File: src/rtl/pg_rca_pkg.sv
// pg_rca_pkg -- shared definitions for the pipelined propagate/generate
// ripple-carry adder.
//   PG_UNSIGNED / PG_SIGNED : values of the SIGNED parameter of pg_rca_pipe
//   stage_count(width, seg) : number of pipeline stages, ceil(width/seg)
//   seg_bits(k, width, seg) : bits resolved by stage k (last one may be short)
package pg_rca_pkg;

    localparam int PG_UNSIGNED = 0;
    localparam int PG_SIGNED   = 1;

    function automatic int stage_count(input int width, input int seg);
        return (width + seg - 1) / seg;
    endfunction

    function automatic int seg_bits(input int k, input int width, input int seg);
        int rem;
        rem = width - k * seg;
        return (rem < seg) ? rem : seg;
    endfunction

endpackage

File: src/rtl/pg_rca_seg.sv
// pg_rca_seg -- combinational N-bit propagate/generate ripple segment.
//   a, b     : operand slices
//   cin      : carry into bit 0 of the slice
//   sum      : slice sum
//   cout     : carry out of the top bit
//   c_msb_in : carry into the top bit (used for signed overflow detection)
module pg_rca_seg #(
    parameter int N = 4
) (
    input  logic [N-1:0] a,
    input  logic [N-1:0] b,
    input  logic         cin,
    output logic [N-1:0] sum,
    output logic         cout,
    output logic         c_msb_in
);

    logic [N-1:0] p_s;
    logic [N-1:0] g_s;
    logic [N:0]   c_s;

    assign p_s = a ^ b;
    assign g_s = a & b;

    // Carry ripple: c[i+1] = g[i] | (p[i] & c[i])
    always_comb begin
        c_s[0] = cin;
        for (int i = 0; i < N; i++) begin
            c_s[i+1] = g_s[i] | (p_s[i] & c_s[i]);
        end
    end

    assign sum      = p_s ^ c_s[N-1:0];
    assign cout     = c_s[N];
    assign c_msb_in = c_s[N-1];

endmodule

File: src/rtl/pg_rca_pipe.sv
// pg_rca_pipe -- pipelined PG ripple-carry adder, one SEG-bit segment per stage.
//   clk, rst             : clock, synchronous active-high reset
//   in_valid / in_ready  : input handshake (in_ready is combinational)
//   in_a, in_b, in_cin   : operands and carry-in
//   out_valid / out_ready: output handshake
//   out_sum              : WIDTH+1-bit sum; top bit is carry-out (unsigned) or
//                          the sign-extension bit (signed)
//   out_ovf              : c_W (unsigned) or c_W ^ c_(W-1) (signed)
// Each stage loads from its predecessor when it is empty or its own contents
// move on, so bubbles collapse without a global stall. The last stage register
// is the output register.
module pg_rca_pipe
    import pg_rca_pkg::*;
#(
    parameter int WIDTH  = 8,
    parameter int SEG    = 4,
    parameter int SIGNED = PG_UNSIGNED
) (
    input  logic             clk,
    input  logic             rst,
    input  logic             in_valid,
    output logic             in_ready,
    input  logic [WIDTH-1:0] in_a,
    input  logic [WIDTH-1:0] in_b,
    input  logic             in_cin,
    output logic             out_valid,
    input  logic             out_ready,
    output logic [WIDTH:0]   out_sum,
    output logic             out_ovf
);

    localparam int STAGES = stage_count(WIDTH, SEG);

    // Stage state: operands travel with the partial sum until their segment
    // has been resolved; carry_r is the carry into the next segment.
    logic [STAGES-1:0] valid_r;
    logic [STAGES-1:0] carry_r;
    logic [WIDTH-1:0]  a_r   [STAGES];
    logic [WIDTH-1:0]  b_r   [STAGES];
    logic [WIDTH-1:0]  sum_r [STAGES];
    logic              top_r;
    logic              ovf_r;

    // go_s[k]: stage k loads this cycle; go_s[STAGES] is the output acceptance
    logic [STAGES:0]   go_s;
    logic [STAGES-1:0] nxt_v_s;
    logic [STAGES-1:0] nxt_c_s;
    logic [WIDTH-1:0]  nxt_a_s [STAGES];
    logic [WIDTH-1:0]  nxt_b_s [STAGES];
    logic [WIDTH-1:0]  nxt_s_s [STAGES];
    logic              top_nxt_s;
    logic              ovf_nxt_s;

    // Load enables ripple back from the output so a full pipe can accept and
    // emit in the same cycle.
    always_comb begin
        go_s[STAGES] = out_ready;
        for (int k = STAGES - 1; k >= 0; k--) begin
            go_s[k] = !valid_r[k] || go_s[k+1];
        end
    end

    assign in_ready = go_s[0];

    for (genvar k = 0; k < STAGES; k++) begin : g_st
        localparam int LO = k * SEG;
        localparam int NB = seg_bits(k, WIDTH, SEG);

        logic [WIDTH-1:0] src_a_s;
        logic [WIDTH-1:0] src_b_s;
        logic [WIDTH-1:0] src_s_s;
        logic             src_c_s;
        logic [NB-1:0]    seg_sum_s;
        logic             seg_cout_s;
        logic             seg_cmsb_s;
        logic [WIDTH-1:0] splice_s;

        if (k == 0) begin : g_src
            assign nxt_v_s[k] = in_valid;
            assign src_a_s    = in_a;
            assign src_b_s    = in_b;
            assign src_s_s    = {WIDTH{1'b0}};
            assign src_c_s    = in_cin;
        end else begin : g_src
            assign nxt_v_s[k] = valid_r[k-1];
            assign src_a_s    = a_r[k-1];
            assign src_b_s    = b_r[k-1];
            assign src_s_s    = sum_r[k-1];
            assign src_c_s    = carry_r[k-1];
        end

        pg_rca_seg #(.N(NB)) u_seg (
            .a        (src_a_s[LO +: NB]),
            .b        (src_b_s[LO +: NB]),
            .cin      (src_c_s),
            .sum      (seg_sum_s),
            .cout     (seg_cout_s),
            .c_msb_in (seg_cmsb_s)
        );

        // Drop this segment's freshly resolved bits into the running sum
        always_comb begin
            splice_s            = src_s_s;
            splice_s[LO +: NB]  = seg_sum_s;
        end

        assign nxt_a_s[k] = src_a_s;
        assign nxt_b_s[k] = src_b_s;
        assign nxt_s_s[k] = splice_s;
        assign nxt_c_s[k] = seg_cout_s;

        // The last stage owns bit W-1, so c_W and c_(W-1) are both local here
        if (k == STAGES - 1) begin : g_last
            assign top_nxt_s = (SIGNED == PG_SIGNED)
                             ? (src_a_s[WIDTH-1] ^ src_b_s[WIDTH-1] ^ seg_cout_s)
                             : seg_cout_s;
            assign ovf_nxt_s = (SIGNED == PG_SIGNED)
                             ? (seg_cout_s ^ seg_cmsb_s)
                             : seg_cout_s;
        end else begin : g_mid
            logic unused_cmsb_s;
            assign unused_cmsb_s = seg_cmsb_s;
        end
    end

    // Stage registers: the valid bit follows every load, data only loads with
    // a real beat so the output holds its last result across bubbles.
    always_ff @(posedge clk) begin
        if (rst) begin
            valid_r <= {STAGES{1'b0}};
            carry_r <= {STAGES{1'b0}};
            top_r   <= 1'b0;
            ovf_r   <= 1'b0;
            for (int k = 0; k < STAGES; k++) begin
                a_r[k]   <= {WIDTH{1'b0}};
                b_r[k]   <= {WIDTH{1'b0}};
                sum_r[k] <= {WIDTH{1'b0}};
            end
        end else begin
            for (int k = 0; k < STAGES; k++) begin
                if (go_s[k]) begin
                    valid_r[k] <= nxt_v_s[k];
                    if (nxt_v_s[k]) begin
                        a_r[k]     <= nxt_a_s[k];
                        b_r[k]     <= nxt_b_s[k];
                        sum_r[k]   <= nxt_s_s[k];
                        carry_r[k] <= nxt_c_s[k];
                    end
                end
            end
            if (go_s[STAGES-1] && nxt_v_s[STAGES-1]) begin
                top_r <= top_nxt_s;
                ovf_r <= ovf_nxt_s;
            end
        end
    end

    // Operands and carry held in the last stage have no consumer
    logic unused_s;
    assign unused_s = ^{a_r[STAGES-1], b_r[STAGES-1], carry_r[STAGES-1]};

    assign out_valid = valid_r[STAGES-1];
    assign out_sum   = {top_r, sum_r[STAGES-1]};
    assign out_ovf   = ovf_r;

endmodule

File: config.mk
export PLATFORM = ihp-sg13g2
export DESIGN_NAME = pg_rca_pipe
export DESIGN_NICKNAME = d
export VERILOG_FILES = /design/src/rtl/pg_rca_pkg.sv /design/src/rtl/pg_rca_seg.sv /design/src/rtl/pg_rca_pipe.sv
export SDC_FILE = /design/constraint.sdc
export NUM_CORES = 1
export LEC_CHECK = 0
export ABC_AREA = 1
export BUFFER_PORTS_ARGS = -buffer_cell sg13g2_buf_2
export CORE_AREA = 20 20 121 94
export DETAILED_ROUTE_END_ITERATION = 8
export DIE_AREA = 0 0 141 114
export SKIP_LAST_GASP = 1
export SYNTH_ARGS = -nofsm -noshare
export SYNTH_HDL_FRONTEND = slang
export SYNTH_SLANG_ARGS = --single-unit
File: constraint.sdc
create_clock -name clk -period 1.25 [get_ports clk]
set_input_delay 0.1875 -clock clk [delete_from_list [all_inputs] [get_ports clk]]
set_output_delay 0.1875 -clock clk [all_outputs]
set_load 0.005 [all_outputs]
Yosys cells after proc, flatten, opt, wreduce, memory -nomap -nowiden:

Memories as Yosys holds them, arrays and structs flattened.
Cells that the tools add are included.

* bits in latches: 0
* bits in writable memories: 48
* word-level logic and storage cells: 57
* input bits: 21
* memories: 3
* output and inout port bits: 12
* ROM bits: 0
* flip-flop bits (word level): 4

Memory list
* a_r: words 2, width 8, rd ports 1, clocked after Yosys merged registers in 0, wr ports 2, RTL line pg_rca_pipe.sv:38 `logic [WIDTH-1:0] a_r [STAGES];`
* b_r: words 2, width 8, rd ports 1, clocked after Yosys merged registers in 0, wr ports 2, RTL line pg_rca_pipe.sv:39 `logic [WIDTH-1:0] b_r [STAGES];`
* sum_r: words 2, width 8, rd ports 2, clocked after Yosys merged registers in 0, wr ports 2, RTL line pg_rca_pipe.sv:40 `logic [WIDTH-1:0] sum_r [STAGES];`

* eq/ne operators: 0
* $add $sub $neg: 0
* divide/modulo/power cells: 0
* multipliers: 0
* shift-type cells: 0
* bitwise operators: 28
* multiplexer cells: 16
* reduce and logical (&&, ||, !) cells: 6
* $lt $le $gt $ge: 0

Operator list (number)
* 8-bit two-way mux: 6
* 4-bit bitwise XOR: 4
* 1-bit bitwise OR: 14
* 1-bit two-way mux: 10
* 1-bit AND: 8
* 4-bit AND: 2
* 1-bit zero test: 2
* 1-bit logical OR: 2
* 2-bit AND reduction: 1
* 1-bit logical AND: 1

Logic depth before layout (Yosys ltp):

Gate-level depths: netlist of run 1.
An unclocked memory read counts as a cell.

* depth in word-level cells: 10
* gate-level depth with buffers: 10
* depth with buffers taken out: 10

Cells and area by module:

A second synthesis of run 1 with hierarchy kept.

* cells, all modules: 170
* area, all modules: 2438.6 um^2

Modules (own cells, without submodules)
* pg_rca_pipe: cells an instance 122, sequential area each 1175.7 um^2, instances 1, area each 1966.8 um^2
* pg_rca_seg: cells an instance 24, sequential area each 0.0 um^2, instances 2, area each 235.9 um^2

Worst setup path after synthesis of run 1:

No wires, ideal clock.

* path type: input port to flip-flop
* from: input out_ready
* to: memory a_r[0][4]
* cell stages on the path: 7
* arrival: 0.704 ns
* data required time: 1.124 ns
* path buffers: 1
* library setup time: 0.126 ns
* slack: 0.420 ns
* cells stage by stage: nand2b_2 nor2_2 nor2_2 nor2_2 inv_4 buf_8 o21ai_1

RTL lines
* start: declaration: RTL line pg_rca_pipe.sv:27 `input logic out_ready,`
* end: declaration: RTL line pg_rca_pipe.sv:38

==> summary.txt, run 1 <==
Run status
  • Status: finished clean

Global route
  • Gr ovfl total: 0
  • Initial antenna violation count: 0
  • Pin count of the biggest net entering global routing: 9
  • Global-route wire length before repair: around 6000 um
  • Gr usage total: 0.0347
  • Number of global-route vias before repair: between 1k and 1.5k

Timing
  • Worst hold margin: about 0.16 ns
  • Fin. max-slew vios: 0
  • Setup tns final: 0 ns
  • Tmin final: 0.943 ns
  • Fmax: roughly 1100 MHz
  • Period utilization: 0.754
  • Rel. slew slack: 0.940
  • Max-fanout violation count: 0
  • Final Skew: between 0.002 and 0.0025 ns
  • RSZ-0062 raised after global routing: false
  • Final hold violations: 0
  • Worst slew pin tran: around 0.15 ns
  • Final setup violation count: 0

Final layout
  • P&R area growth vs syn: 23.5%
  • Diodes inserted: 0
  • Fraction of layout cells with a size suffix above 1: 0.277
  • Nets: 236

Placed design
  • IO buf count: 32
  • Final Wtd Congestion: approximately 0.5
  • Hpwl dp: 3170 um

Yosys
  • Most frequent cell after synthesis: nand2_1
  • Syn Std Cell Area: around 2300 sq um
  • Post-synthesis cell type count: 20
  • Dominant cell type by area after synthesis: dfrbpq_1
  • Seq cells post-synth: 24
  • Yosys warnings: 1
  • Post-Synthesis Cells: 150
  • Post-Syn Area per Cell: roughly 15 sq um
  • Top cells by count, synth: nand2_1 (30), dfrbpq_1 (24), o21ai_1 (21)
  • Ys flop type: dfrbpq_1
  • Largest cells by area after synthesis: dfrbpq_1 (52%), nand2_1 (9.5%), o21ai_1 (8.3%)
  • Seq/Total Area, Yosys: 0.515
  • Yosys top cell area share: 0.515

Floorplan
  • Die Y: 114 um
  • Starting Density: 0.333
  • Tap cells: 0
  • Die footprint: ~16000 sq um
  • Row count: 18
  • Die width: between 100 and 150 um
  • I/O pins: 33
  • CORE AREA: a little under 7000 sq um

Clock tree
  • Root Driver: buf_4
  • CTS tree: built
  • CTS resizes: 0
  • Hold-fix buffers, CTS: 0
  • Bufs on Longest Clock Path: 2
  • Clk slew on worst S/H paths: 0.04 ns
  • Clk sinks: 24
  • Clock insertion delay at the later pin of the skew report: ~0.19 ns
  • Post-CTS Setup Bufs: 0
  • CTS Buf Count: 5
  • H-tree Lvls: 2

Routing
  • DR pass1 iterations: 4
  • Wirelength per Cell: around 18 um
  • Via Count: just under 1k
  • DRC Markers: 0
  • WL final: around 3800 um
  • WL Metal2: 1990 um
  • Initial drt markers: 37
  • Metal3 WL: between 1500 and 2000 um
  • WL Metal4: roughly 60 um
  • Post-DRT Antenna Nets: 0
  • Via density: ~4.7

Power
  • Leakage: between 200 and 300 nW
  • Worst vdd ir: ~4 mV
  • Cell Pwr Density: 561 nW/um^2

Worst setup path
  • Critical Path Start Type: register
  • CP Class: register to register
  • CP endpoint kind: register
  • CP Data Arrival Time: 1.00 ns
  • Critical R2R Launch: valid_r[0]
  • Worst setup startpoint: valid_r[0]
  • CP Max Fanout: 8
  • CP required: about 1.3 ns

Hold path
  • Worst Hold Launch: in_a[4]
  • Hold Crit Class: primary input to register

Run
  • Total of max-cap violations: 0
## logic make-up after synthesis
logic type / after synthesis / share of synthesized area
other cells: 1 / 0.00318
flops: 24 / 0.515
simple gates: 63 / 0.237
xor+xnor: 8 / 0.0509
buf+inv: 26 / 0.0795
compound gates: 28 / 0.114
## where the power goes
group	internal [W]	switching, W	total [W]
clock network	0.000147	0.000154	0.000302
logic	0.0000726	0.0000934	0.000166
registers	0.00110	0.0000173	0.00112
total	0.00132	0.000265	0.00158
## critical path, cell delays in order, from the launching register on
cell	delay (ns)
dfrbpq_1	0.19
inv_1	0.06
nor2_2	0.05
nor2_2	0.07
inv_2	0.05
nor2_2	0.08
inv_4	0.04
nand2_2	0.03
buf_2	0.11
nand3_1	0.09
o21ai_1	0.05
## path summary, 6_finish.rpt
path / endpoint / slack (ns) / depth (start not counted)
hold / removal: a_r[0][4] / 0.16 / 3
setup / recovery: a_r[0][6] / 0.31 / 10
setup reg to reg: a_r[0][6] / 0.31 / 10
hold reg to reg: sum_r[0][13] / 0.29 / 2
## area by class of cell
class	instances	area, sq um
inverter	24	151
fill	470	4040
multi-input combinational	99	918
clock buffer	5	72.6
timing repair buffer	37	328
sequential	24	1180
tie	24	174
## stage by stage
| stage | instance area (sq um) | setup slack [ns] | util | total power, W | cells |
|---|---|---|---|---|---|
| after floorplan | 2450 | 0.420 | - | 0.00124 | 173 |
| after global placement | 2750 | 0.205 | 0.401 | 0.00129 | 208 |
| after detailed placement | 2750 | 0.194 | 0.401 | 0.00130 | 208 |
| after CTS | 2820 | 0.288 | 0.411 | 0.00160 | 213 |
| after global routing | 2820 | 0.187 | 0.411 | 0.00165 | 213 |
| final | 2820 | 0.307 | 0.411 | 0.00158 | 213 |
## state kept, by name, indices dropped and copies added (netlist names)
| register | count |
|---|---|
| out_ovf | 1 |
| carry_r | 1 |
| b_r | 4 |
| sum_r | 12 |
| a_r | 4 |
| valid_r | 2 |
## per-layer routing
metal	GRT usage	share of wire	vias up
Metal2	0.0833	0.52	396
Metal5	0	0	-
Metal3	0.0589	0.46	7
Metal4	0	0.016	0
Metal1	-	-	592
## layout by cell type, fill, tap and decap left out
master,instances
buf_2,33
nand2_1,30
dfrbpq_1,24
tiehi,24
o21ai_1,21
inv_1,17
nand3_1,13
nor2_2,7
nand2_2,6
xor2_1,6
inv_2,5
a21oi_1,5
buf_4,5
buf_1,4
nor2_1,3
inv_4,2
xnor2_1,2
nor2b_1,2
a21o_1,2
nand2b_2,1
nand2b_1,1
No activity file was read; power rests on OpenSTA's default activity.
==> inputs of run 2 (changes only) <==
Settings changed: ABC_AREA 1 to 0, CORE_AREA 20 20 121 94 to 20 20 122 95, DIE_AREA 0 0 141 114 to 0 0 142 115.
Clock period 1.25 ns to 0.8 ns, I/O delays scaled along.
==> summary.txt, run 2 <==
Run status
  • Status: finished with violations
  • Violated checks: setup timing

Timing
  • Rel. slew slack: 0.911
  • Worst slew pin tran: 0.224 ns
  • Worst setup margin: -0.191 ns
  • Tmin final: 0.991 ns
  • Fin. max-slew vios: 0
  • Final hold violations: 0
  • Max-fanout violation count: 0
  • Final Skew: just over 0.008 ns
  • Fmax: 1010 MHz
  • Final setup violation count: 20
  • Period utilization: 1.24
  • RSZ-0062 raised after global routing: true

Routing
  • Via Count: 1237
  • Metal3 WL: roughly 2200 um
  • Max Used Layer: Metal4
  • Initial drt markers: 47
  • DR pass1 iterations: 4
  • Via density: between 4 and 5
  • WL final: around 4900 um
  • DRC Markers: 0
  • Post-DRT Antenna Nets: 0
  • Wirelength per Cell: a little under 20 um
  • WL Metal2: roughly 2700 um
  • WL Metal4: around 10 um

Power
  • Sw Share: 0.179
  • Power share of the clock group: 0.208
  • Sw Pwr: between 0.0004 and 0.0005 W
  • Combinational power share: 0.133
  • Cell Pwr Density: just under 800 nW/um^2
  • Leakage: 256 nW
  • Total design power: 0.00262 W
  • Sequential Power Share: 0.659
  • Worst vdd ir: 6.33 mV
  • P_int: 0.00215 W

Global route
  • Number of global-route vias before repair: about 1.3k
  • Pin count of the biggest net entering global routing: 9
  • Gr ovfl total: 0
  • Global-route wire length before repair: 7600 um
  • Gr usage total: 0.0427
  • Initial antenna violation count: 0

Floorplan
  • Tap cells: 0
  • I/O pins: 33
  • Die width: ~140 um
  • Die Y: ~120 um
  • CORE AREA: around 7300 sq um
  • Die footprint: roughly 16000 sq um
  • Row count: 19
  • Starting Density: 0.321

Final layout
  • Fraction of layout cells with a size suffix above 1: 0.267
  • Most flops, register: sum_r
  • P&R area growth vs syn: 43.2%
  • Most frequent cells in the layout: buf_1 (41), buf_2 (35), tiehi (24), dfrbpq_1 (21), a21oi_1 (18)
  • Biggest regs: sum_r x12, a_r x4, b_r x4
  • Final core utilization: 0.460
  • Nets: roughly 270
  • Max reg flops: 12
  • Fin area: roughly 3400 sq um
  • Commonest non-fill, non-tap cell in the layout: buf_1
  • Diodes inserted: 0

Worst setup path
  • Worst setup startpoint: a_r[0][4]
  • Critical Path Start Type: register
  • CP Max Fanout: 4
  • CP endpoint kind: register
  • CP Data Arrival Time: about 1.1 ns
  • Critical R2R Launch: a_r[0][4]
  • CP required: roughly 0.87 ns
  • Worst R2R End: sum_r[0][15]
  • R2R Setup Slk: -0.19 ns
  • R2R depth: 5
  • CP Class: register to register

Run
  • Total of max-cap violations: 0

Placed design
  • IO buf count: 32
  • Final Wtd Congestion: ~0.50
  • Hpwl dp: between 3000 and 4000 um
  • Placement Cell Area: about 3100 sq um

Clock tree
  • CTS tree: built
  • Hold-fix buffers, CTS: 0
  • Clk slew on worst S/H paths: around 0.050 ns
  • Root Driver: buf_4
  • H-tree Lvls: 2
  • Clk sinks: 24
  • CTS Buf Count: 5
  • Clock insertion delay at the later pin of the skew report: ~0.2 ns
  • Bufs on Longest Clock Path: 2

Hold path
  • Hold Path End: a_r[0][5]
  • Worst Hold Depth: 3
  • Hold Crit Class: primary input to register
  • Worst Hold Launch: in_a[5]

Yosys
  • Yosys top cell area share: 0.501
  • Seq cells post-synth: 24
  • Top cells by count, synth: dfrbpq_1 (24), nand2_1 (23), a21oi_1 (20)
  • Yosys warnings: 1
  • Post-Synthesis Cells: approximately 150
  • Ys flop type: dfrbpq_1
  • Seq/Total Area, Yosys: 0.501
  • Most frequent cell after synthesis: dfrbpq_1
  • Largest cells by area after synthesis: dfrbpq_1 (50%), a21oi_1 (7.7%), nand2_1 (7.1%)
  • Dominant cell type by area after synthesis: dfrbpq_1
  • Post-synthesis cell type count: 24
  • Syn Std Cell Area: 2350 sq um
  • Post-Syn Area per Cell: ~16 sq um
==> run 2: cell count changes after synthesis, sizes merged, moves of 3 or more <==
cell | previous run | this run
xor2 | 6 | 3
o21ai | 21 | 12
and2 | 0 | 3
buf | 2 | 6
inv | 24 | 10
or4 | 0 | 3
or2 | 0 | 3
xnor2 | 2 | 10
a21oi | 5 | 20
nand2 | 36 | 24
nand3 | 13 | 6
a22oi | 0 | 10
nor2 | 10 | 2
==> run 2: routing by layer <==
layer,vias to the layer above,track usage
Metal1,704,-
Metal2,529,0.104
Metal4,0,0
Metal5,-,0
Metal3,4,0.0714
==> run 2: kinds of logic (layout without fill, tap and decap cells) <==
logic type,count (synthesis),after routing,share of synthesized area
xor gates and xnor gates,13,13,0.0804
other,1,24,0.00309
DFF,24,24,0.501
and+or+nand+nor,47,47,0.179
AOI/OAI and AO/OA,45,45,0.186
buffers and inverters,16,98,0.0495
==> run 2: power groups by stage <==
stage / Sequential, W / Clock [W] / Combinational, W
final: 0.00173 / 0.000546 / 0.000348
after floorplan: 0.00175 / 0 / 0.000172
after global routing: 0.00173 / 0.000605 / 0.000383
after detailed placement: 0.00175 / 0 / 0.000322
after CTS: 0.00173 / 0.000561 / 0.000332
after global placement: 0.00175 / 0 / 0.000317
==> run 2: cell type report <==
class / instances / area, sq um
fill: 489 / 3950
sequential: 24 / 1180
multi-input combinational: 105 / 1100
timing repair buffer: 80 / 758
tie: 24 / 174
clock buffer: 8 / 94.3
inverter: 10 / 54.4
==> run 2: what timing repair did <==
action	CTS	global route
setup endpoints to repair	19	23
resized for setup	4	6
pin swaps	4	3
setup buffers	3	6
==> run 2: critical path: stages (launching register included) <==
cell and delay [ns]:
dfrbpq_2 0.20, a21o_1 0.11, o21ai_1 0.10, o21ai_1 0.23, or4_1 0.16, nand4_1 0.07
==> run 2: stage by stage <==
step                      TNS (ns)  hold slack [ns]  setup WS (ns)  instances
after CTS                    -1.47           0.0869         -0.202        246
after global routing         -2.89           0.0817         -0.287        251
after detailed placement     -2.22            0.284         -0.199        235
after floorplan             -0.249            0.219        -0.0863        169
after global placement       -1.66            0.274         -0.120        235
final                        -1.51           0.0939         -0.191        251
==> run 2: how the worst max path moves through the flow <==
| stage | endpoint | slack (ns) | cells after the start |
|---|---|---|---|
| after floorplan | sum_r[0][15] | -0.09 | 5 |
| after global placement | sum_r[0][3] | -0.12 | 6 |
| after detailed placement | sum_r[0][15] | -0.20 | 5 |
| after CTS | sum_r[0][15] | -0.20 | 5 |
| after global routing | sum_r[0][15] | -0.29 | 5 |
| final | sum_r[0][15] | -0.19 | 5 |
